**src/rtl/full_adder_join_core_pkg.sv**
```systemverilog
// Shared constants for the full_adder_join_core bit-slice adder.
package full_adder_join_core_pkg;
    localparam int DEFAULT_WIDTH = 1;
endpackage

```
**src/rtl/full_adder_join_core_half_adder.sv**
```systemverilog
// Half adder: sum and generate of two single-bit operands.
module half_adder (
    input  logic x,
    input  logic y,
    output logic s,
    output logic co
);
    assign s  = x ^ y;
    assign co = x & y;
endmodule

```
**src/rtl/full_adder_join_core.sv**
```systemverilog
// Ripple-carry adder built from full-adder slices, each made of two half adders,
// with a combinational result and a registered copy qualified by in_valid.
module full_adder_join_core
    import full_adder_join_core_pkg::*;
#(
    parameter int WIDTH = DEFAULT_WIDTH
) (
    input  logic             clk,
    input  logic             rst,
    input  logic [WIDTH-1:0] a,
    input  logic [WIDTH-1:0] b,
    input  logic             c,
    input  logic             in_valid,
    output logic [WIDTH-1:0] fsum,
    output logic             fcarry_out,
    output logic [WIDTH-1:0] sum_q,
    output logic             carry_q,
    output logic             valid_q
);
    // k[i] is the carry into slice i; k[WIDTH] is the carry out of the MSB slice.
    logic [WIDTH:0]   k;
    logic [WIDTH-1:0] p;
    logic [WIDTH-1:0] g1;
    logic [WIDTH-1:0] g2;

    assign k[0] = c;

    for (genvar i = 0; i < WIDTH; i++) begin : g_slice
        half_adder ha1 (
            .x  (a[i]),
            .y  (b[i]),
            .s  (p[i]),
            .co (g1[i])
        );
        half_adder ha2 (
            .x  (p[i]),
            .y  (k[i]),
            .s  (fsum[i]),
            .co (g2[i])
        );
        assign k[i+1] = g1[i] | g2[i];
    end

    assign fcarry_out = k[WIDTH];

    // Result registers hold when in_valid is low; valid_q marks a fresh capture.
    always_ff @(posedge clk or posedge rst) begin
        if (rst) begin
            sum_q   <= '0;
            carry_q <= 1'b0;
            valid_q <= 1'b0;
        end else begin
            valid_q <= in_valid;
            if (in_valid) begin
                sum_q   <= fsum;
                carry_q <= fcarry_out;
            end
        end
    end
endmodule

```
**config.mk**
```make
export PLATFORM = asap7
export DESIGN_NAME = full_adder_join_core
export DESIGN_NICKNAME = d
export VERILOG_FILES = /design/src/rtl/full_adder_join_core_pkg.sv /design/src/rtl/full_adder_join_core_half_adder.sv /design/src/rtl/full_adder_join_core.sv
export SDC_FILE = /design/constraint.sdc
export NUM_CORES = 1
export LEC_CHECK = 0
export ABC_CLOCK_PERIOD_IN_PS = 130
export BUFFER_PORTS_ARGS = -buffer_cell BUFx2_ASAP7_75t_R
export CORE_AREA = 2 2 6.1 6.3
export CORNER = TC
export CTS_CLUSTER_SIZE = 40
export DETAILED_ROUTE_END_ITERATION = 12
export DIE_AREA = 0 0 8.1 8.3
export HOLD_SLACK_MARGIN = 15.0
export MAX_ROUTING_LAYER = M5
export PLACE_DENSITY = 0.4
export SLEW_MARGIN = 5
export SYNTH_ARGS = -nofsm -noshare
export SYNTH_HDL_FRONTEND = slang
export SYNTH_SLANG_ARGS = --single-unit
```
**constraint.sdc**
```tcl
# times in ps, capacitances in fF
create_clock -name clk -period 130 [get_ports clk]
set_input_delay 19.5 -clock clk [delete_from_list [all_inputs] [get_ports clk]]
set_output_delay 19.5 -clock clk [all_outputs]
set_load 2 [all_outputs]
```
### After elaboration in Yosys (flattened, before gate mapping)

Cells that the tools add are included.

* bitwise operators: 5

Operators by type and width (number)
* AND 1 bit: 2
* bitwise XOR 1 bit: 2
* OR 1 bit: 1

* bits of input ports: 6
* logic and storage cells: 8
* register bits after elaboration: 3

### Logic depth before layout (Yosys ltp)

Gate-level depths: netlist of the first run.

* depth after elaboration: 3
* mapped depth: 3
* gate-level depth less buffers: 3

### Cells and area by module

Synthesis of the first run repeated with hierarchy kept, for this count alone.

* cells, all modules: 18
* area total of the unflattened synthesis: 2.479 sq um

Modules (own cells, without submodules)
* full_adder_join_core: sequential area each 1.137 sq um, cells each 14, area each 1.954 sq um, instances 1
* half_adder: sequential area each 0.000 sq um, cells each 2, area each 0.262 sq um, instances 2

### Worst setup path after synthesis of the first run

OpenSTA, ideal clock, no wires.

* path kind: input -> register
* start point: input port a
* end point: register sum_q
* path slack: -0.5 ps
* path buffers: 0
* arrival time: 111.7 ps
* library setup time: 18.8 ps
* cell stages on the path: 3
* required time: 111.2 ps
* cell sequence: FAx1 > NAND2x1 > OA21x2

* cells in the longest elaborated chain, start to end: 2

RTL lines
* from (decl): line full_adder_join_core.sv:10 `input logic [WIDTH-1:0] a,`
* bitwise XOR 1 bit (2 in series): line full_adder_join_core_half_adder.sv:8 `assign s = x ^ y;`
* to (signal assigned): line full_adder_join_core.sv:55 `sum_q <= fsum;`
* to (decl): line full_adder_join_core.sv:16 `output logic [WIDTH-1:0] sum_q,`

Every way passes these cells.
A chain may end at the register's enable or synchronous reset.

### Worst setup path after layout of the first run

* start point: register sum_q
* end point: output port sum_q

No word-level cell between the ends.

==> qor.yml, run 1 <==
timing:
  slew_headroom_pct: 84.2
  tightest_slew_ps: 50.5
  setup_viol: 4
  max_freq_mhz: 6890
  fin_crit_sh_pct: 112
  hold_viol_final: 0
  fin_ws_ps: -15.1
  rsz0062_at_grt: "true"
  maxSlewViolCount: 0
  fin_skew_ps: 0
  layout_min_cycle_time_ps: 145
floorplanning:
  die_y_um: 8.30
  die_w_um: 8.10
  io_pins: 11
  dieArea_um2: 67.2
  start_util_pct: 12.9
  core-area_um2: 16.2
  rows: 15
place:
  port_buffers: 10
  hpwl_um: 51
  preCtsSetupSlack_ps: -29.2
  gp_congestion: 0.568
clock_network:
  clock-sinks: 3
  clock_latency_ps: 34
  root_buffer: "BUFx2"
  clockBufferDepth: 2
  clkSlewWorstSetupHoldPaths_ps: 9
  cts_tree: "built"
  cts_made_buffers: 3
  htree_levels: 1
synth:
  syn_avg_cell_area_um2: 0.139
  yosys_register_bits: 3
  synth_compound_area_share_pct: 9.79
  synthAdderAreaFrac_pct: 9.79
  yosys_warnings: 1
  synth_xor_area_share_pct: 0
  synth-seq-area-share_pct: 54.5
  synthSimpleGateAreaFrac_pct: 8.39
  syn_area_um2: 2.09
  synth_comb_area_leader: "buffers and inverters"
  syn_inst: 15
  ys_types: 7
routing:
  drtAntennaViolNets: 0
  drt_iter0_drc: 5
  drt_first_pass_iters: 2
  drc: 0
  wire_per_inst_um: 0.857
  routed_wl_um: 60
  avgViaCountPerCell: 2.79
  num_vias: 195
power:
  fin_total_pwr_mw: 0.114
  p_leak_nw: 4.11
  p_per_area_mw_per_mm2: 20900
  ir_drop_v: 0.00396
global_route:
  overflow: 0
  grt_pass1_wl_um: 107
  grt_pass1_vias: 235
  grt_max_degree: 6
  track_usage_pct: 1.85
setup_path:
  arrival_ps: 126
  crit_required_ps: 111
  critPathMaxFanout: 2
  endpoint_kind: "output port"
  crit_type: "reg2out"
  startpoint_type: "register"
final_layout:
  final_common_cell: "BUFx2"
  nets: 48
  mostFrequentLayoutCells: "11 x BUFx2, 7 x BUFx3, 4 x INVx1"
  syn_to_final_growth_pct: 160
  antenna_cells: 0
  final_layout_size_suffix_gt1_share_pct: 67.5
run:
  max_cap_viol_count: 0
outcome:
  outcome: "complete, but fails checks"
  violations: "negative setup slack"
worst_hold_path:
  hold_path_class: "in2async"
[worst max-delay path, cell delays in order (launching register included)]
cell and delay, ps:
DFFASRHQNx1 62, INVx3 13, BUFx6f 17
[Yosys cell counts]
cell         instances  share of area, %
TIEHIx1              1               2.1
INVx1                4               8.4
OA21x2               2               9.8
NAND2x1              2               8.4
DFFASRHQNx1          3                55
INVx3                2               7.0
FAx1                 1               9.8
[state kept, by name (all words and copies together) (netlist names)]
| signal | count |
|---|---|
| carry_q | 1 |
| sum_q | 1 |
| valid_q | 1 |
[path summary, 6_finish.rpt]
check	from	to	slack [ps]	cells after the start
max reg2reg	carry_q	carry_q	3	3
min reg2reg	sum_q	sum_q	92	3
max in group asynchronous	rst	valid_q	94	4
max	sum_q	sum_q	-15	2
min	rst	carry_q	21	4
min in group clk	in_valid	valid_q	31	3
[power breakdown]
| group | switching (mW) | internal [mW] | total [mW] |
|---|---|---|---|
| combinational | 0.0147 | 0.0264 | 0.0411 |
| sequential | 0.00184 | 0.0265 | 0.0284 |
| clock | 0.0134 | 0.0306 | 0.0440 |
| total | 0.0300 | 0.0836 | 0.114 |
[metal layers]
metal / up-vias / global-route usage [%] / part of all wire (%) / routed length [um]
M4: 4 / 1.38 / 20 / 12
M2: 91 / 2.39 / 35 / 21
M5: 0 / 1.49 / 6.7 / 4
M3: 16 / 2.00 / 35 / 21
M7: - / - / 0 / 0
M1: 84 / - / - / -
M6: 0 / - / 0 / 0
[timing repair]
item / 4_1_cts / 5_1_grt
setup endpoints to repair: 4 / 6
hold endpoints to repair: 4 / 0
resized for setup: 17 / 0
setup buffers: 4 / 1
pin swaps: 1 / 1
hold buffers: 4 / 0
[cell type report]
cell class / count / area, um2
Fill cell: 100 / 10.8
Timing Repair Buffer: 19 / 2.08
Sequential cell: 3 / 1.14
Tap cell: 30 / 0.875
Multi-Input combinational cell: 5 / 0.583
Inverter: 6 / 0.321
Clock buffer: 4 / 0.292
Tie cell: 3 / 0.131
[logic make-up (layout without fill, tap and decap cells)]
logic type,count (synthesis),after routing
buffers and inverters,6,29
AOI/OAI and AO/OA,2,2
adders and majority gates,1,1
other,1,3
DFF,3,3
and+or+nand+nor,2,2
[through the flow]
stage / std cells / hold WS, ps / utilization [%] / TNS, ps / cell area [um2]
2_1_floorplan: 17 / 5.04 / - / -0.523 / 2.17
3_3_place_gp: 57 / 23.1 / 23.3 / -53.6 / 3.78
3_5_place_dp: 57 / 23.3 / 23.3 / -56.7 / 3.78
4_1_cts: 69 / 20.7 / 33.0 / -51.6 / 5.34
5_1_grt: 70 / 22.1 / 33.5 / -82.8 / 5.42
6_report: 70 / 20.7 / 33.5 / -49.2 / 5.42
Note: power is estimated with default switching activity, not from simulation.
==> inputs of run 2 (changes only) <==
- CELL_PAD_IN_SITES_DETAIL_PLACEMENT: not set -> 2
- CELL_PAD_IN_SITES_GLOBAL_PLACEMENT: not set -> 2
- PLACE_DENSITY: 0.4 -> 0.55
- RECOVER_POWER: not set -> 25
==> qor.yml, run 2 (same netlist as run 1, synthesis figures left out) <==
routing:
  drt_first_pass_iters: 2
  drtAntennaViolNets: 0
  num_vias: 191
  routed_wl_um: 67
  drc: 0
  wire_per_inst_um: 0.971
  drt_iter0_drc: 4
  avgViaCountPerCell: 2.77
setup_path:
  r2r_end: "sum_q"
  r2r_cells: 3
  slowest_stage: "DFFASRHQNx1"
  crit_chain: "INVx3 > BUFx6f"
  critical_path_buf_inv_count: 2
  crit_type: "reg2out"
  crit_path_end: "sum_q"
  critPathMaxFanout: 2
  crit_start: "sum_q"
  r2r_start: "sum_q"
  crit_required_ps: 111
  arrival_ps: 126
  endpoint_kind: "output port"
  startpoint_type: "register"
  cp_top_family: "flip-flops"
  worstSetupPathDepth: 2
  crit_path_max_incr_delay_ps: 62
  reg2reg_slack_ps: 1
timing:
  layout_min_cycle_time_ps: 146
  tightest_slew_ps: 52.9
  hold_viol_final: 0
  fin_crit_sh_pct: 112
  fin_ws_ps: -15.9
  max_freq_mhz: 6860
  setup_viol: 4
  tns_ps: -54.6
  slew_headroom_pct: 83.5
  fin_skew_ps: 0
  rsz0062_at_grt: "true"
  maxSlewViolCount: 0
clock_network:
  clock_latency_ps: 33
  clock-sinks: 3
  cts_made_buffers: 3
  htree_levels: 1
  root_buffer: "BUFx2"
  clockBufferDepth: 2
  cts_tree: "built"
  clkSlewWorstSetupHoldPaths_ps: 9
place:
  gp_congestion: 0.552
  place_area_um2: 3.78
  hpwl_um: 51.1
  port_buffers: 10
  preCtsSetupSlack_ps: -30.7
power:
  fin_total_pwr_mw: 0.113
  ir_drop_v: 0.00329
  p_per_area_mw_per_mm2: 21100
  p_leak_nw: 4.00
floorplanning:
  start_util_pct: 12.9
  die_y_um: 8.30
  rows: 15
  core-area_um2: 16.2
  dieArea_um2: 67.2
  io_pins: 11
  die_w_um: 8.10
global_route:
  grt_max_degree: 6
  grt_pass1_wl_um: 111
  track_usage_pct: 1.92
  overflow: 0
  grt_pass1_vias: 247
final_layout:
  final_common_cell: "BUFx2"
  nets: 47
  fin_util_pct: 33.0
  final_layout_size_suffix_gt1_share_pct: 66.7
  antenna_cells: 0
  syn_to_final_growth_pct: 156
  mostFrequentLayoutCells: "11 x BUFx2, 6 x BUFx3, 4 x INVx1"
  top_regs: "carry_q: 1 flops, sum_q: 1 flops, valid_q: 1 flops"
  design_area_um2: 5.34
run:
  max_cap_viol_count: 0
outcome:
  violations: "negative setup slack"
  outcome: "complete, but fails checks"
worst_hold_path:
  hold_path_class: "in2async"
[run 2: worst min-delay path by stage]
stage / slack [ps] / to / from
after floorplan: 5 / carry_q / rst
after CTS: 21 / valid_q / rst
after global placement: 23 / sum_q / rst
after global routing: 24 / sum_q / rst
final: 21 / sum_q / rst
after detailed placement: 24 / valid_q / rst
[run 2: worst reg2reg max path, stage delays in order (launching register included)]
cell and delay, ps:
DFFASRHQNx1 62, INVx3 13, BUFx3 18, OA21x2 19
[run 2: power breakdown]
part	internal [mW]	switching [mW]
registers	0.0266	0.00195
clock network	0.0306	0.0132
logic	0.0256	0.0146
total	0.0828	0.0298
[run 2: timing repair]
| action | CTS | global route |
|---|---|---|
| endpoints found under the hold margin | 4 | 0 |
| setup buffers | 4 | 0 |
| pin swaps | 1 | 1 |
| endpoints found under the setup margin | 4 | 6 |
| hold buffers | 4 | 0 |
| resized for setup | 17 | 0 |
[run 2: cell type report]
cell class / count / area (um2)
tie: 3 / 0.131
sequential: 3 / 1.14
tap: 30 / 0.875
fill: 109 / 10.8
clock buffer: 4 / 0.292
multi-input combinational: 5 / 0.583
timing repair buffer: 18 / 2.00
inverter: 6 / 0.321
[run 2: routing by layer]
| layer | up-vias | global-route usage (%) | wire, um |
|---|---|---|---|
| M1 | 82 | - | - |
| M2 | 96 | 1.92 | 18 |
| M3 | 11 | 2.37 | 27 |
| M4 | 2 | 1.62 | 16 |
| M5 | 0 | 1.62 | 4 |
| M6 | 0 | - | 0 |
| M7 | - | - | 0 |
[run 2: through the flow]
step | hold slack, ps | cells
6_report | 21.5 | 69
5_1_grt | 24.0 | 69
4_1_cts | 21.3 | 69
3_5_place_dp | 23.8 | 57
3_3_place_gp | 23.3 | 57
2_1_floorplan | 5.04 | 17
==> inputs of run 3 (changes only) <==
- MAX_ROUTING_LAYER: M5 -> not set
==> qor.yml, run 3 (same netlist as run 1, synthesis figures left out) <==
setup_path:
  reg2reg_slack_ps: 0.4
  crit_start: "sum_q"
  r2r_start: "sum_q"
  endpoint_kind: "output port"
  crit_required_ps: 111
  crit_path_end: "sum_q"
  critPathMaxFanout: 2
  crit_type: "reg2out"
  startpoint_type: "register"
  r2r_cells: 3
  r2r_end: "sum_q"
  arrival_ps: 127
floorplanning:
  rows: 15
  die_y_um: 8.30
  io_pins: 11
  core-area_um2: 16.2
  die_w_um: 8.10
  dieArea_um2: 67.2
  start_util_pct: 12.9
final_layout:
  fin_util_pct: 33.0
  syn_to_final_growth_pct: 156
  antenna_cells: 0
  fin_cells: 69
  top_regs: "carry_q: 1 flops, sum_q: 1 flops, valid_q: 1 flops"
  fillers: 108
  design_area_um2: 5.34
  final_common_cell: "BUFx2"
  nets: 47
  final_layout_size_suffix_gt1_share_pct: 66.7
  mostFrequentLayoutCells: "11 x BUFx2, 6 x BUFx3, 4 x INVx1"
power:
  p_leak_nw: 4.00
  p_clk_share_pct: 38.8
  p_sw_mw: 0.0301
  power_frac_comb_pct: 36.0
  p_per_area_mw_per_mm2: 21200
  fin_total_pwr_mw: 0.113
  switching_share_pct: 26.7
  p_int_mw: 0.0828
  ir_drop_v: 0.00385
  pwr-share-seq_pct: 25.2
clock_network:
  clockBufferDepth: 2
  root_buffer: "BUFx2"
  clock-sinks: 3
  clkSlewWorstSetupHoldPaths_ps: 9
  cts_made_buffers: 3
  htree_levels: 1
  cts_tree: "built"
  clock_latency_ps: 33
routing:
  drc: 0
  wire_per_inst_um: 1.00
  drt_iter0_drc: 0
  drt_first_pass_iters: 1
  routed_wl_um: 69
  num_vias: 205
  avgViaCountPerCell: 2.97
  drtAntennaViolNets: 0
timing:
  fin_skew_ps: 0
  rsz0062_at_grt: "true"
  fin_ws_ps: -16.7
  maxSlewViolCount: 0
  slew_headroom_pct: 83.7
  max_freq_mhz: 6810
  tightest_slew_ps: 52.0
  setup_viol: 4
  fin_crit_sh_pct: 113
  layout_min_cycle_time_ps: 147
  hold_viol_final: 0
global_route:
  overflow: 0
  track_usage_pct: 1.47
  grt_pass1_wl_um: 115
  grt_max_degree: 6
  grt_pass1_vias: 260
place:
  preCtsSetupSlack_ps: -30.9
  place_area_um2: 3.78
  gp_congestion: 0.498
  port_buffers: 10
  place_inst: 57
  hpwl_um: 54.7
outcome:
  violations: "negative setup slack"
  outcome: "complete, but fails checks"
worst_hold_path:
  hold_path_class: "in2async"
run:
  max_cap_viol_count: 0
==> run 3: what timing repair did <==
action,4_1_cts,5_1_grt
resized for setup,16,1
setup buffers,4,0
endpoints found under the setup margin,4,5
hold endpoints to repair,4,0
hold buffers,4,0
pin swaps,1,1
==> run 3: layer usage <==
layer	GRT usage (%)	wire length, um
M4	1.68	16
M5	1.43	5
M2	1.55	18
M6	0	0
M7	0	0
M3	2.79	29
==> run 3: layout make-up <==
cell class	count	area, um2	area share, %
multi-input combinational	5	0.583	10.9
timing repair buffer	18	2.00	37.4
inverter	6	0.321	6.01
tap	30	0.875	16.4
sequential	3	1.14	21.3
clock buffer	4	0.292	5.46
tie	3	0.131	2.46
==> run 3: worst max-delay path: stages, from the launching register on <==
cell and delay (ps):
DFFASRHQNx1 63, INVx3 13, BUFx6f 17
==> run 3: stage by stage <==
stage	hold WS [ps]	setup TNS, ps
5_1_grt	22.9	-78.0
4_1_cts	21.1	-52.6
3_5_place_dp	23.4	-60.4
2_1_floorplan	5.04	-0.523
3_3_place_gp	23.1	-55.6
6_report	21.1	-51.8
==> run 3: worst min-delay path by stage <==
stage / from / end / slack (ps) / depth (start not counted)
finish: rst / sum_q / 21 / 4
global route: rst / sum_q / 23 / 4
CTS: rst / sum_q / 21 / 4
detailed placement: rst / sum_q / 23 / 2
global placement: rst / sum_q / 23 / 2
floorplan: rst / carry_q / 5 / 1
==> run 3: power groups by stage <==
stage | clock network [mW] | registers (mW) | logic (mW)
finish | 0.0438 | 0.0285 | 0.0406
global route | 0.0458 | 0.0286 | 0.0425
CTS | 0.0444 | 0.0285 | 0.0398
detailed placement | 0 | 0.0289 | 0.0237
global placement | 0 | 0.0288 | 0.0234
floorplan | 0 | 0.0287 | 0.0128
